<file path="src/rtl/cache_pkg.sv">
// Shared types and constants for the cache-to-memory line adapter.
package cache_pkg;

    localparam int unsigned LINE_W   = 256;
    localparam int unsigned BEAT_W   = 64;
    localparam int unsigned BEATS    = LINE_W / BEAT_W;
    localparam int unsigned OFFSET_W = 5;

    typedef enum logic [2:0] {
        IDLE,
        RD_REQ,
        RD_DATA,
        WR_DATA,
        RESP
    } adapter_state_t;

    typedef logic [LINE_W-1:0] line_t;
    typedef logic [BEAT_W-1:0] beat_t;

endpackage

</file>
<file path="src/rtl/cacheline_adapter_if.sv">
// Cache dfp port plus banked-memory burst port, as seen by the line adapter.
interface cacheline_adapter_if #(
    parameter int unsigned ADDR_W = 32,
    parameter int unsigned LINE_W = 256,
    parameter int unsigned BEAT_W = 64
);

    logic [ADDR_W-1:0] dfp_addr;
    logic              dfp_read;
    logic              dfp_write;
    logic [LINE_W-1:0] dfp_wdata;
    logic [LINE_W-1:0] dfp_rdata;
    logic              dfp_resp;

    logic [ADDR_W-1:0] bmem_addr;
    logic              bmem_read;
    logic              bmem_write;
    logic [BEAT_W-1:0] bmem_wdata;
    logic              bmem_ready;
    logic [ADDR_W-1:0] bmem_raddr;
    logic [BEAT_W-1:0] bmem_rdata;
    logic              bmem_rvalid;

    // The adapter: responder on dfp, initiator on bmem.
    modport slave (
        input  dfp_addr, dfp_read, dfp_write, dfp_wdata,
        input  bmem_ready, bmem_raddr, bmem_rdata, bmem_rvalid,
        output dfp_rdata, dfp_resp,
        output bmem_addr, bmem_read, bmem_write, bmem_wdata
    );

    // The surroundings: cache on dfp, memory on bmem.
    modport master (
        output dfp_addr, dfp_read, dfp_write, dfp_wdata,
        output bmem_ready, bmem_raddr, bmem_rdata, bmem_rvalid,
        input  dfp_rdata, dfp_resp,
        input  bmem_addr, bmem_read, bmem_write, bmem_wdata
    );

endinterface

</file>
<file path="src/rtl/cacheline_adapter.sv">
// Converts 256-bit cache line reads/writes into 4-beat 64-bit bmem bursts,
// answering each request with a single dfp_resp pulse.
module cacheline_adapter #(
    parameter int unsigned ADDR_W = 32,
    parameter int unsigned LINE_W = cache_pkg::LINE_W,
    parameter int unsigned BEAT_W = cache_pkg::BEAT_W
) (
    input  logic clk,
    input  logic rst,
    cacheline_adapter_if.slave bus
);

    import cache_pkg::*;

    localparam int unsigned NBEATS = LINE_W / BEAT_W;
    localparam int unsigned CNT_W  = (NBEATS > 1) ? $clog2(NBEATS) : 1;
    localparam int unsigned IDX_W  = $clog2(LINE_W);

    adapter_state_t    state, state_next;
    logic [ADDR_W-1:0] addr_q;
    logic [LINE_W-1:0] data_q;
    logic [LINE_W-1:0] rdata_q;
    logic [LINE_W-1:0] line_next;
    logic [CNT_W-1:0]  cnt;
    logic [IDX_W-1:0]  lo;
    logic              resp_q;
    logic              req_ok;
    logic              beat_ok;
    logic              last_beat;

    // resp_q masks the request the cache is still holding right after RESP.
    always_comb begin
        req_ok    = !resp_q && (bus.dfp_read || bus.dfp_write);
        beat_ok   = bus.bmem_rvalid && (bus.bmem_raddr == addr_q);
        last_beat = (cnt == CNT_W'(NBEATS - 1));
        lo        = IDX_W'(cnt) * IDX_W'(BEAT_W);
        line_next = data_q;
        line_next[lo +: BEAT_W] = bus.bmem_rdata;
    end

    always_ff @(posedge clk) begin
        if (rst) state <= IDLE;
        else     state <= state_next;
    end

    always_comb begin
        state_next = state;
        case (state)
            IDLE:    if (req_ok) state_next = bus.dfp_read ? RD_REQ : WR_DATA;
            RD_REQ:  if (bus.bmem_ready) state_next = RD_DATA;
            RD_DATA: if (beat_ok && last_beat) state_next = RESP;
            WR_DATA: if (bus.bmem_ready && last_beat) state_next = RESP;
            RESP:    state_next = IDLE;
            default: state_next = IDLE;
        endcase
    end

    // data_q holds the write line, or the partially assembled read line.
    always_ff @(posedge clk) begin
        if (rst) begin
            addr_q  <= '0;
            data_q  <= '0;
            rdata_q <= '0;
            cnt     <= '0;
            resp_q  <= 1'b0;
        end else begin
            resp_q <= (state == RESP);
            case (state)
                IDLE: begin
                    if (req_ok) begin
                        addr_q <= {bus.dfp_addr[ADDR_W-1:OFFSET_W], OFFSET_W'(0)};
                        cnt    <= '0;
                        if (!bus.dfp_read) data_q <= bus.dfp_wdata;
                    end
                end
                RD_REQ: begin
                    if (bus.bmem_ready) cnt <= '0;
                end
                RD_DATA: begin
                    if (beat_ok) begin
                        data_q <= line_next;
                        cnt    <= cnt + 1'b1;
                        if (last_beat) rdata_q <= line_next;
                    end
                end
                WR_DATA: begin
                    if (bus.bmem_ready) cnt <= cnt + 1'b1;
                end
                default: ;
            endcase
        end
    end

    assign bus.bmem_read  = (state == RD_REQ);
    assign bus.bmem_write = (state == WR_DATA);
    assign bus.dfp_resp   = (state == RESP);
    assign bus.bmem_addr  = addr_q;
    assign bus.bmem_wdata = data_q[lo +: BEAT_W];
    assign bus.dfp_rdata  = rdata_q;

    // Simultaneous read and write is illegal; read is served.
    always_ff @(posedge clk) begin
        if (!rst && state == IDLE && !resp_q)
            assert (!(bus.dfp_read && bus.dfp_write));
    end

endmodule
</file>
<file path="src/flat_wrapper.sv">
// flat-port wrapper written by rule: the top's interface ports become plain ports
module cacheline_adapter_flat import cache_pkg::*;
#(
    parameter int unsigned ADDR_W = 32,
    parameter int unsigned LINE_W = cache_pkg::LINE_W,
    parameter int unsigned BEAT_W = cache_pkg::BEAT_W
)
  (clk, rst, bus_dfp_addr, bus_dfp_read, bus_dfp_write, bus_dfp_wdata, bus_bmem_ready, bus_bmem_raddr, bus_bmem_rdata, bus_bmem_rvalid, bus_dfp_rdata, bus_dfp_resp, bus_bmem_addr, bus_bmem_read, bus_bmem_write, bus_bmem_wdata);
  cacheline_adapter_if #(.ADDR_W(ADDR_W), .LINE_W(LINE_W), .BEAT_W(BEAT_W)) bus_i ();
  input  logic clk;
  input  logic rst;
  input wire logic [$bits(bus_i.dfp_addr)-1:0] bus_dfp_addr;
  input wire logic [$bits(bus_i.dfp_read)-1:0] bus_dfp_read;
  input wire logic [$bits(bus_i.dfp_write)-1:0] bus_dfp_write;
  input wire logic [$bits(bus_i.dfp_wdata)-1:0] bus_dfp_wdata;
  input wire logic [$bits(bus_i.bmem_ready)-1:0] bus_bmem_ready;
  input wire logic [$bits(bus_i.bmem_raddr)-1:0] bus_bmem_raddr;
  input wire logic [$bits(bus_i.bmem_rdata)-1:0] bus_bmem_rdata;
  input wire logic [$bits(bus_i.bmem_rvalid)-1:0] bus_bmem_rvalid;
  output wire logic [$bits(bus_i.dfp_rdata)-1:0] bus_dfp_rdata;
  output wire logic [$bits(bus_i.dfp_resp)-1:0] bus_dfp_resp;
  output wire logic [$bits(bus_i.bmem_addr)-1:0] bus_bmem_addr;
  output wire logic [$bits(bus_i.bmem_read)-1:0] bus_bmem_read;
  output wire logic [$bits(bus_i.bmem_write)-1:0] bus_bmem_write;
  output wire logic [$bits(bus_i.bmem_wdata)-1:0] bus_bmem_wdata;
  assign bus_i.dfp_addr = bus_dfp_addr;
  assign bus_i.dfp_read = bus_dfp_read;
  assign bus_i.dfp_write = bus_dfp_write;
  assign bus_i.dfp_wdata = bus_dfp_wdata;
  assign bus_i.bmem_ready = bus_bmem_ready;
  assign bus_i.bmem_raddr = bus_bmem_raddr;
  assign bus_i.bmem_rdata = bus_bmem_rdata;
  assign bus_i.bmem_rvalid = bus_bmem_rvalid;
  assign bus_dfp_rdata = bus_i.dfp_rdata;
  assign bus_dfp_resp = bus_i.dfp_resp;
  assign bus_bmem_addr = bus_i.bmem_addr;
  assign bus_bmem_read = bus_i.bmem_read;
  assign bus_bmem_write = bus_i.bmem_write;
  assign bus_bmem_wdata = bus_i.bmem_wdata;
  cacheline_adapter #(.ADDR_W(ADDR_W), .LINE_W(LINE_W), .BEAT_W(BEAT_W)) u_core (.clk(clk), .rst(rst), .bus(bus_i));
endmodule
</file>
<file path="config.mk">
export PLATFORM = ihp-sg13g2
export DESIGN_NAME = cacheline_adapter_flat
export DESIGN_NICKNAME = d
export VERILOG_FILES = /design/src/rtl/cache_pkg.sv /design/src/rtl/cacheline_adapter_if.sv /design/src/rtl/cacheline_adapter.sv /design/src/flat_wrapper.sv
export SDC_FILE = /design/constraint.sdc
export NUM_CORES = 1
export LEC_CHECK = 0
export ABC_AREA = 0
export ABC_CLOCK_PERIOD_IN_PS = 1300
export BUFFER_PORTS_ARGS = -buffer_cell sg13g2_buf_2
export CAP_MARGIN = 20
export CORE_MARGIN = 25
export CORE_UTILIZATION = 45
export CTS_BUF_LIST = sg13g2_buf_8
export CTS_CLUSTER_SIZE = 7
export DETAILED_ROUTE_END_ITERATION = 6
export PLACE_DENSITY = 0.82
export SLEW_MARGIN = 15
export SYNTH_ARGS = -nofsm -noshare
export SYNTH_HDL_FRONTEND = slang
export SYNTH_SLANG_ARGS = --single-unit
</file>
<file path="constraint.sdc">
create_clock -name clk -period 1.3 [get_ports clk]
set_input_delay 0.13 -clock clk [delete_from_list [all_inputs] [get_ports clk]]
set_output_delay 0.13 -clock clk [all_outputs]
set_load 0.05 [all_outputs]
</file>
==> results of run 1 <==
flip-flops by register name (all words and copies together), names as in the netlist:
signal,cells
u_core.cnt,2
u_core.state,3
u_core.bus.dfp_rdata,256
u_core.data_q,256
u_core.resp_q,1
u_core.bus.bmem_addr,27
stage by stage:
stage               worst slack [ns]  power (W)
global route                  -0.736     0.0602
finish                        -0.652     0.0585
detailed placement            -0.714     0.0427
floorplan                     -0.208     0.0370
CTS                           -0.584     0.0562
global placement              -0.575     0.0422
area by class of cell:
type / instances / area, sq um / area share
Clock buffer: 97 / 2290 / 0.0248
Tie cell: 550 / 3990 / 0.0433
Clock inverter: 14 / 83.5 / 0.000905
Inverter: 7 / 38.1 / 0.000413
Timing Repair Buffer: 1820 / 27900 / 0.303
Sequential cell: 545 / 26700 / 0.290
Multi-Input combinational cell: 2800 / 31200 / 0.338
worst reg2reg max path, stage by stage (launching register included):
cell and delay [ns]:
dfrbpq_2 0.20, xnor2_1 0.12, nand4_1 0.26, nor4_2 0.25, buf_1 0.13, nand3_1 0.11
nor3_2 0.13, buf_2 0.13, buf_16 0.09, buf_1 0.10, buf_8 0.08, buf_8 0.08
nand2_2 0.06, a21oi_2 0.09
cell families (layout without fill, tap and decap cells):
family | after synthesis | in the layout | share of synthesized area
simple gates | 1650 | 1650 | 0.224
mux | 64 | 64 | 0.0389
xor+xnor | 22 | 22 | 0.00509
other cells | 2 | 550 | 0.000231
buf+inv | 399 | 1938 | 0.114
flops | 545 | 545 | 0.426
compound gates | 1064 | 1064 | 0.192
cells in the mapped netlist (all sizes together):
library cell / instances / area share
nand2b: 10 / 0.0014
a21o: 2 / 0.00040
o21ai: 260 / 0.038
and2: 69 / 0.010
or3: 2 / 0.00040
nor2: 9 / 0.0010
nor2b: 198 / 0.029
a21oi: 799 / 0.15
a22oi: 1 / 0.00017
and4: 1 / 0.00023
a221oi: 2 / 0.00046
nor3: 4 / 0.00069
nand4: 4 / 0.00069
xnor2: 17 / 0.0039
mux4: 64 / 0.039
dfrbpq: 545 / 0.43
buf: 392 / 0.11
nand2: 1339 / 0.18
xor2: 5 / 0.0012
nor4: 5 / 0.0012
nand3: 6 / 0.00087
or2: 3 / 0.00043
inv: 7 / 0.00061
tielo: 1 / 0.00012
tiehi: 1 / 0.00012
repair_timing:
action,CTS,global route
gates resized for setup,758,148
hold endpoints to repair,306,15
hold buffers,306,15
setup buffers,38,31
endpoints found under the setup margin,583,608
pin swaps,277,125
where the power goes:
| group | switching [W] | internal (W) |
|---|---|---|
| logic | 0.0112 | 0.0107 |
| registers | 0.00125 | 0.0247 |
| clock network | 0.00502 | 0.00553 |
| total | 0.0175 | 0.0410 |
metal layers:
layer | up-vias | part of all wire
Metal1 | 16500 | -
Metal4 | 63 | 0.12
Metal2 | 17500 | 0.50
Metal3 | 2807 | 0.38
Metal5 | - | 0.0014
path summary, 6_finish.rpt:
check                                                from                         to
worst max register to register   u_core.bus.bmem_addr[24]  u_core.bus.dfp_rdata[110]
worst min register to register  u_core.bus.dfp_rdata[175]  u_core.bus.dfp_rdata[175]
worst min-delay path                   bus_dfp_wdata[150]         u_core.data_q[150]
worst max-delay path             u_core.bus.bmem_addr[24]  u_core.bus.dfp_rdata[110]
==> results_dict.tcl, run 1 <==
set metrics [dict create \
    synthCells 3746 \
    skew_ns 0.0190 \
    drc 0 \
    crit_arrival_ns 2.20 \
    via_per_inst 6.33 \
    clock_latency_ns 0.39 \
    violations "fanout limit, setup timing" \
    cp.required_ns 1.55 \
    criticalPathCategory "flop to flop" \
    wl_metal2_microns 109000 \
    drt_pass1_iterations 5 \
    use_metal4 0.0302 \
    worst_pin_slew_ns 0.323 \
    r2r_slack_ns -0.65 \
    layoutNonFillerInstCount 5833 \
    ioPinCount 745 \
    post-route-util 0.669 \
    placedInstanceArea_sq_um 76200 \
    finalHoldViolCount 0 \
    use_metal2 0.377 \
    wl_metal4_microns 26600 \
    fin_crit_ns 1.95 \
    grt_util_metal3 0.202 \
    max_stage_delay_ns 0.26 \
    ant_nets 0 \
    layout_setup_ws_ns -0.652 \
    fin_area_sq_um 92300 \
    min_path_cells 5 \
    totalWireLength_microns 218000 \
    via_count 36900 \
    path_clk_slew_ns 0.04 \
    dp_cells 5344 \
    fmax_ghz 0.512 \
    grt_pass1_vias 35300 \
    gp_congestion 0.607 \
    drive_above_1_share 0.481 \
    grt_usage 0.147 \
    clockRootBuffer "buf_8" \
    post-route-period-util 1.50 \
    rr_worst_depth 13 \
    slowest_stage "nand4_1" \
    die_area_sq_um 179000 \
    holdWs_ns 0.0646 \
    antenna_found_initial 0 \
    cts_sinks 545 \
    area_growth_pct 47.1 \
    power.density_nw_per_um2 634 \
    end_kind "flop" \
    grt_busiest_layer "Metal2" \
    cp_top_family "simple AND/OR/NAND/NOR gates" \
    yosysUniqueCellTypes 33 \
    finalSetupViolations 600 \
    yosys_warnings 1 \
    die_x_microns 423 \
    path_cells "xnor2_1, nand4_1, nor4_2, buf_1, nand3_1, nor3_2, buf_2, buf_16, buf_1, buf_8, buf_8, nand2_2, a21oi_2" \
    netlist_area_sq_um 62700 \
    nets 6210 \
    slew_headroom 0.871 \
    worst_ir_drop_vdd_mv 37.7 \
    syn_avg_cell_area_sq_um 16.7 \
    ys_ff_latch 545 \
    io_buffers 734 \
    leakage_nw 3920 \
    grt_max_degree 17 \
    drv_fanout 1 \
    hp-class "input port to flop" \
    clockBufferDepth 3 \
    rows 98 \
    num-fill-cells 5632 \
    path_max_fanout 8 \
    coreArea_sq_um 138000 \
    cts_tree "built" \
    grt_pass1_wl_microns 299000 \
    rsz0062_at_grt "yes" \
    cts_buffers 96 \
    cp.buffers_inverters 6 \
    status "finished with violations" \
    layout_commonest_cell "nand2_2" \
    drt_iter0_drc 3583 \
    mostFrequentLayoutCells "948 x nand2_2, 791 x buf_2, 545 x tiehi, 521 x dfrbpq_1, 494 x a21oi_2" \
    taps 0 \
    overflow 0 \
    cp-start-kind "flop" \
    ys_seq_area_frac 0.426 \
    fin_tns_setup_ns -297.00 \
    wl_per_cell_microns 37.4 \
    slew_viol_final 0 \
    cap_violations 0 \
    dp_hpwl_microns 146000 \
    die_h_microns 423 \
    antenna_cells 0 \
    cp_num_cells 13 \
    htree_levels 4 \
    start_util 0.455 \
    wl_metal3_microns 82300 \
]
No activity file was read; power rests on OpenSTA's default activity.
==> inputs of run 2 (changes only) <==
Settings changed: MAX_ROUTING_LAYER set to Metal4.
==> run 2 against run 1 <==
Worst setup slack gained 0.045 ns. Sequential share of layout area shrank 0.16 points. The run still ends with fanout limit, setup timing unresolved. Core utilization grew 0.37 points. Critical endpoint is now u_core.bus.dfp_rdata[4]. Die area is the same. Routed wire length grew 1.9%. Critical path depth is the same. Sequential power is essentially flat. Sequential cell count is the same.
==> results_dict.tcl, run 2 (synthesis results as in run 1) <==
set metrics [dict create \
    status "finished with violations" \
    violations "fanout limit, setup timing" \
    dp_hpwl_microns 146000 \
    overflow 0 \
    fin_crit_ns 1.91 \
    mostFrequentLayoutCells "959 x nand2_2, 796 x buf_2, 545 x tiehi, 521 x dfrbpq_1, 501 x a21oi_2" \
    ioPinCount 745 \
    area_growth_pct 47.9 \
    via_per_inst 6.42 \
    finalHoldViolCount 0 \
    hp-class "input port to flop" \
    wl_metal4_microns 29100 \
    end_kind "flop" \
    leakage_nw 3910 \
    routed.top_layer "Metal4" \
    cts_tree "built" \
    layout_setup_ws_ns -0.607 \
    totalWireLength_microns 222000 \
    fmax_ghz 0.524 \
    wl_per_cell_microns 38.0 \
    layout_commonest_cell "nand2_2" \
    finalSetupViolations 605 \
    worst_ir_drop_vdd_mv 17.9 \
    clock_latency_ns 0.39 \
    antenna_found_initial 0 \
    drc 0 \
    r2r_slack_ns -0.61 \
    fin_area_sq_um 92800 \
    cap_violations 0 \
    antenna_cells 0 \
    power_w 0.0588 \
    path_max_fanout 7 \
    grt_usage 0.203 \
    slew_headroom 0.862 \
    rsz0062_at_grt "yes" \
    cts_sinks 545 \
    drt_pass1_iterations 5 \
    drt_iter0_drc 3666 \
    die_x_microns 423 \
    criticalPathCategory "flop to flop" \
    htree_levels 4 \
    drive_above_1_share 0.485 \
    slew_viol_final 0 \
    via_count 37500 \
    worst_pin_slew_ns 0.347 \
    cp.required_ns 1.55 \
    grt_pass1_vias 35500 \
    gp_congestion 0.763 \
    io_buffers 734 \
    power.density_nw_per_um2 633 \
    start_util 0.455 \
    skew_ns 0.0174 \
    regArea_sq_um 26700 \
    nets 6216 \
    die_h_microns 423 \
    taps 0 \
    coreArea_sq_um 138000 \
    cp-start-kind "flop" \
    path_clk_slew_ns 0.04 \
    wl_metal3_microns 83200 \
    num-fill-cells 5560 \
    grt_pass1_wl_microns 300000 \
    multi_input_area_sq_um 31200 \
    grt_max_degree 17 \
    wl_metal2_microns 110000 \
    clockRootBuffer "buf_8" \
    clockBufferDepth 3 \
    post-route-period-util 1.47 \
    crit_arrival_ns 2.16 \
    drv_fanout 1 \
    pre_cts_slack_ns -0.714 \
    die_area_sq_um 179000 \
    ant_nets 0 \
    cts_buffers 96 \
    placedInstanceArea_sq_um 76200 \
    rows 98 \
]
-- run 2: power by group --
part / total, W / internal (W) / switching [W]
logic: 0.0222 / 0.0108 / 0.0114
clock network: 0.0106 / 0.00553 / 0.00505
registers: 0.0260 / 0.0247 / 0.00127
total: 0.0588 / 0.0411 / 0.0177
-- run 2: layout make-up --
| class | instances | area share |
|---|---|---|
| clock buffers | 97 | 0.0247 |
| clock inverters | 14 | 0.000900 |
| inverters | 7 | 0.000411 |
| multi-input cells | 2800 | 0.337 |
| flip-flops and latches | 545 | 0.288 |
| tie cells | 550 | 0.0430 |
| repair buffers | 1826 | 0.306 |
-- run 2: worst max-delay path: stages (launching register included) --
cell and delay, ns:
dfrbpq_2 0.20, xnor2_1 0.11, nand4_1 0.26, nor4_2 0.24
buf_1 0.12, nand3_1 0.11, or3_1 0.19, buf_8 0.09
buf_16 0.09, buf_4 0.09, buf_16 0.08, buf_16 0.07
nand2_2 0.04, a21oi_2 0.07
-- run 2: what timing repair did --
item / in CTS / in global routing
resized for setup: 758 / 202
endpoints found under the hold margin: 306 / 18
endpoints found under the setup margin: 583 / 608
gates cloned: 0 / 0
hold buffers: 306 / 18
pin swaps: 277 / 151
setup buffers: 38 / 38
-- run 2: per-stage QoR --
step	utilization	cells	hold WS, ns	TNS, ns
floorplan	-	4294	0.236	-99.59
global placement	0.552	5332	0.279	-249.36
detailed placement	0.552	5344	0.283	-258.11
CTS	0.655	5796	0.000198	-282.81
global route	0.672	5839	-0.00690	-358.47
finish	0.672	5839	0.0598	-290.51
-- run 2: path summary, 6_finish.rpt --
path	from	cells past startpoint	endpoint
max reg2reg	u_core.bus.bmem_addr[24]	13	u_core.bus.dfp_rdata[4]
min reg2reg	u_core.bus.dfp_rdata[233]	2	u_core.bus.dfp_rdata[233]
min	bus_dfp_wdata[86]	5	u_core.data_q[86]
max	u_core.bus.bmem_addr[24]	13	u_core.bus.dfp_rdata[4]
-- run 2: metal layers --
layer / vias up / GRT usage
Metal5: - / -
Metal4: 0 / 0.0314
Metal3: 3093 / 0.202
Metal2: 17900 / 0.376
Metal1: 16500 / -
==> inputs of run 3 (changes only) <==
Settings changed: PLACE_DENSITY 0.82 to 0.68.
==> run 3 against run 2 <==
The flow still finishes with violations (fanout limit, setup timing). Worst setup slack improved by 0.0052 ns. Core utilization fell by 0.60 points. Largest cell class unchanged. Fmax up 0.27%. Critical path type unchanged. Die area is the same. Register-to-register slack about the same. Combinational power down 7%. Via count decreased by 13%. First-iteration DRC count decreased by 42%. Final cell count is 0.55% lower.
==> results_dict.tcl, run 3 (synthesis results as in run 1) <==
set metrics [dict create \
    status "finished with violations" \
    violations "fanout limit, setup timing" \
    worst_pin_slew_ns 0.293 \
    drt_iter0_drc 2133 \
    fmax_ghz 0.526 \
    finalSetupViolations 580 \
    cp.required_ns 1.56 \
    cts_buffers 95 \
    grt_usage 0.180 \
    clockBufferDepth 3 \
    hp-class "input port to flop" \
    path_clk_slew_ns 0.03 \
    die_x_microns 423 \
    via_per_inst 5.64 \
    worst_ir_drop_vdd_mv 18.7 \
    nets 6189 \
    ant_nets 0 \
    grt_pass1_wl_microns 268000 \
    wl_metal3_microns 78500 \
    power.density_nw_per_um2 616 \
    comb_power_share 0.363 \
    wl_per_cell_microns 32.3 \
    htree_levels 4 \
    fin_tns_setup_ns -269.86 \
    min_path_cells 5 \
    cp-start-kind "flop" \
    coreArea_sq_um 138000 \
    dp_hpwl_microns 142000 \
    end_kind "flop" \
    path_cells "xnor2_1, nand4_1, buf_2, nor4_2, nand3_1, buf_4, or3_2, buf_8, buf_8, buf_16, buf_16, nand2_2, a21oi_2" \
    rr_worst_depth 13 \
    start_util 0.455 \
    num-fill-cells 6307 \
    grt_pass1_vias 33400 \
    ioPinCount 745 \
    clockRootBuffer "buf_8" \
    die_area_sq_um 179000 \
    gp_congestion 0.749 \
    slew_viol_final 0 \
    finalHoldViolCount 0 \
    io_buffers 734 \
    post-route-period-util 1.46 \
    overflow 0 \
    rsz0062_at_grt "yes" \
    die_h_microns 423 \
    fin_crit_ns 1.90 \
    clock_latency_ns 0.39 \
    fin_area_sq_um 91900 \
    mostFrequentLayoutCells "790 x buf_2, 771 x nand2_2, 568 x nand2_1, 545 x tiehi, 521 x dfrbpq_1" \
    max_stage_delay_ns 0.26 \
    criticalPathCategory "flop to flop" \
    via_count 32800 \
    drt_pass1_iterations 5 \
    taps 0 \
    layoutNonFillerInstCount 5807 \
    pre_cts_slack_ns -0.905 \
    slowest_stage "or3_2" \
    cap_violations 0 \
    cts_sinks 545 \
    switchingPower_w 0.0158 \
    skew_ns 0.0157 \
    area_growth_pct 46.6 \
    wl_metal4_microns 9860 \
    power_frac_seq 0.457 \
    totalWireLength_microns 187000 \
    power.share.clock 0.180 \
    layout_setup_ws_ns -0.602 \
    drive_above_1_share 0.456 \
    wl_metal2_microns 99000 \
    cts_tree "built" \
    drc 0 \
    dp_cells 5329 \
    post-route-util 0.666 \
    placedInstanceArea_sq_um 76000 \
    leakage_nw 3810 \
    drv_fanout 1 \
    p_sw_frac 0.278 \
    antenna_cells 0 \
    rows 98 \
    slew_headroom 0.883 \
    crit_arrival_ns 2.16 \
    path_max_fanout 7 \
    antenna_found_initial 0 \
    intPower_w 0.0409 \
    grt_max_degree 17 \
    layout_commonest_cell "buf_2" \
]
[run 3: worst max-delay path: cells and delay by family (launching register included)]
kind | cells | cell delay, ns
flops | 1 | 0.19
xor+xnor | 1 | 0.09
simple gates | 5 | 0.82
buf+inv | 6 | 0.62
compound gates | 1 | 0.06
[run 3: metal layers]
layer,share of wire,track usage,vias to the layer above
Metal1,-,-,16500
Metal2,0.53,0.327,15100
Metal3,0.42,0.200,1160
Metal4,0.053,0.00838,0
Metal5,0,-,-
[run 3: final timing paths]
check	from	end	slack, ns
setup / recovery	u_core.bus.bmem_addr[24]	u_core.bus.dfp_rdata[193]	-0.60
hold reg to reg	u_core.bus.dfp_rdata[80]	u_core.bus.dfp_rdata[80]	0.29
setup reg to reg	u_core.bus.bmem_addr[24]	u_core.bus.dfp_rdata[193]	-0.60
hold / removal	bus_dfp_wdata[203]	u_core.data_q[203]	0.04
[run 3: timing repair]
action / in CTS / in global routing
pin swaps: 115 / 92
setup buffers: 68 / 20
resized for setup: 716 / 89
hold buffers: 296 / 3
setup endpoints to repair: 582 / 592
endpoints found under the hold margin: 296 / 3
[run 3: layout make-up]
class | count | area, sq um | area share
Clock buffer | 97 | 2290 | 0.0249
Clock inverter | 8 | 43.5 | 0.000474
Inverter | 7 | 38.1 | 0.000414
Multi-Input combinational cell | 2800 | 30500 | 0.332
Sequential cell | 545 | 26700 | 0.291
Tie cell | 550 | 3990 | 0.0434
Timing Repair Buffer | 1800 | 28300 | 0.308
[run 3: power by group through the flow]
stage	Combinational, W	Sequential, W	Clock [W]
global route	0.0219	0.0260	0.0110
global placement	0.0161	0.0261	0
CTS	0.0202	0.0259	0.0103
floorplan	0.0109	0.0261	0
detailed placement	0.0163	0.0261	0
finish	0.0206	0.0259	0.0102
[run 3: metrics by stage]
step	hold slack, ns	power (W)
finish	0.0442	0.0567
floorplan	0.236	0.0370
CTS	0.000357	0.0564
global placement	0.280	0.0422
global route	-0.00655	0.0588
detailed placement	0.283	0.0424
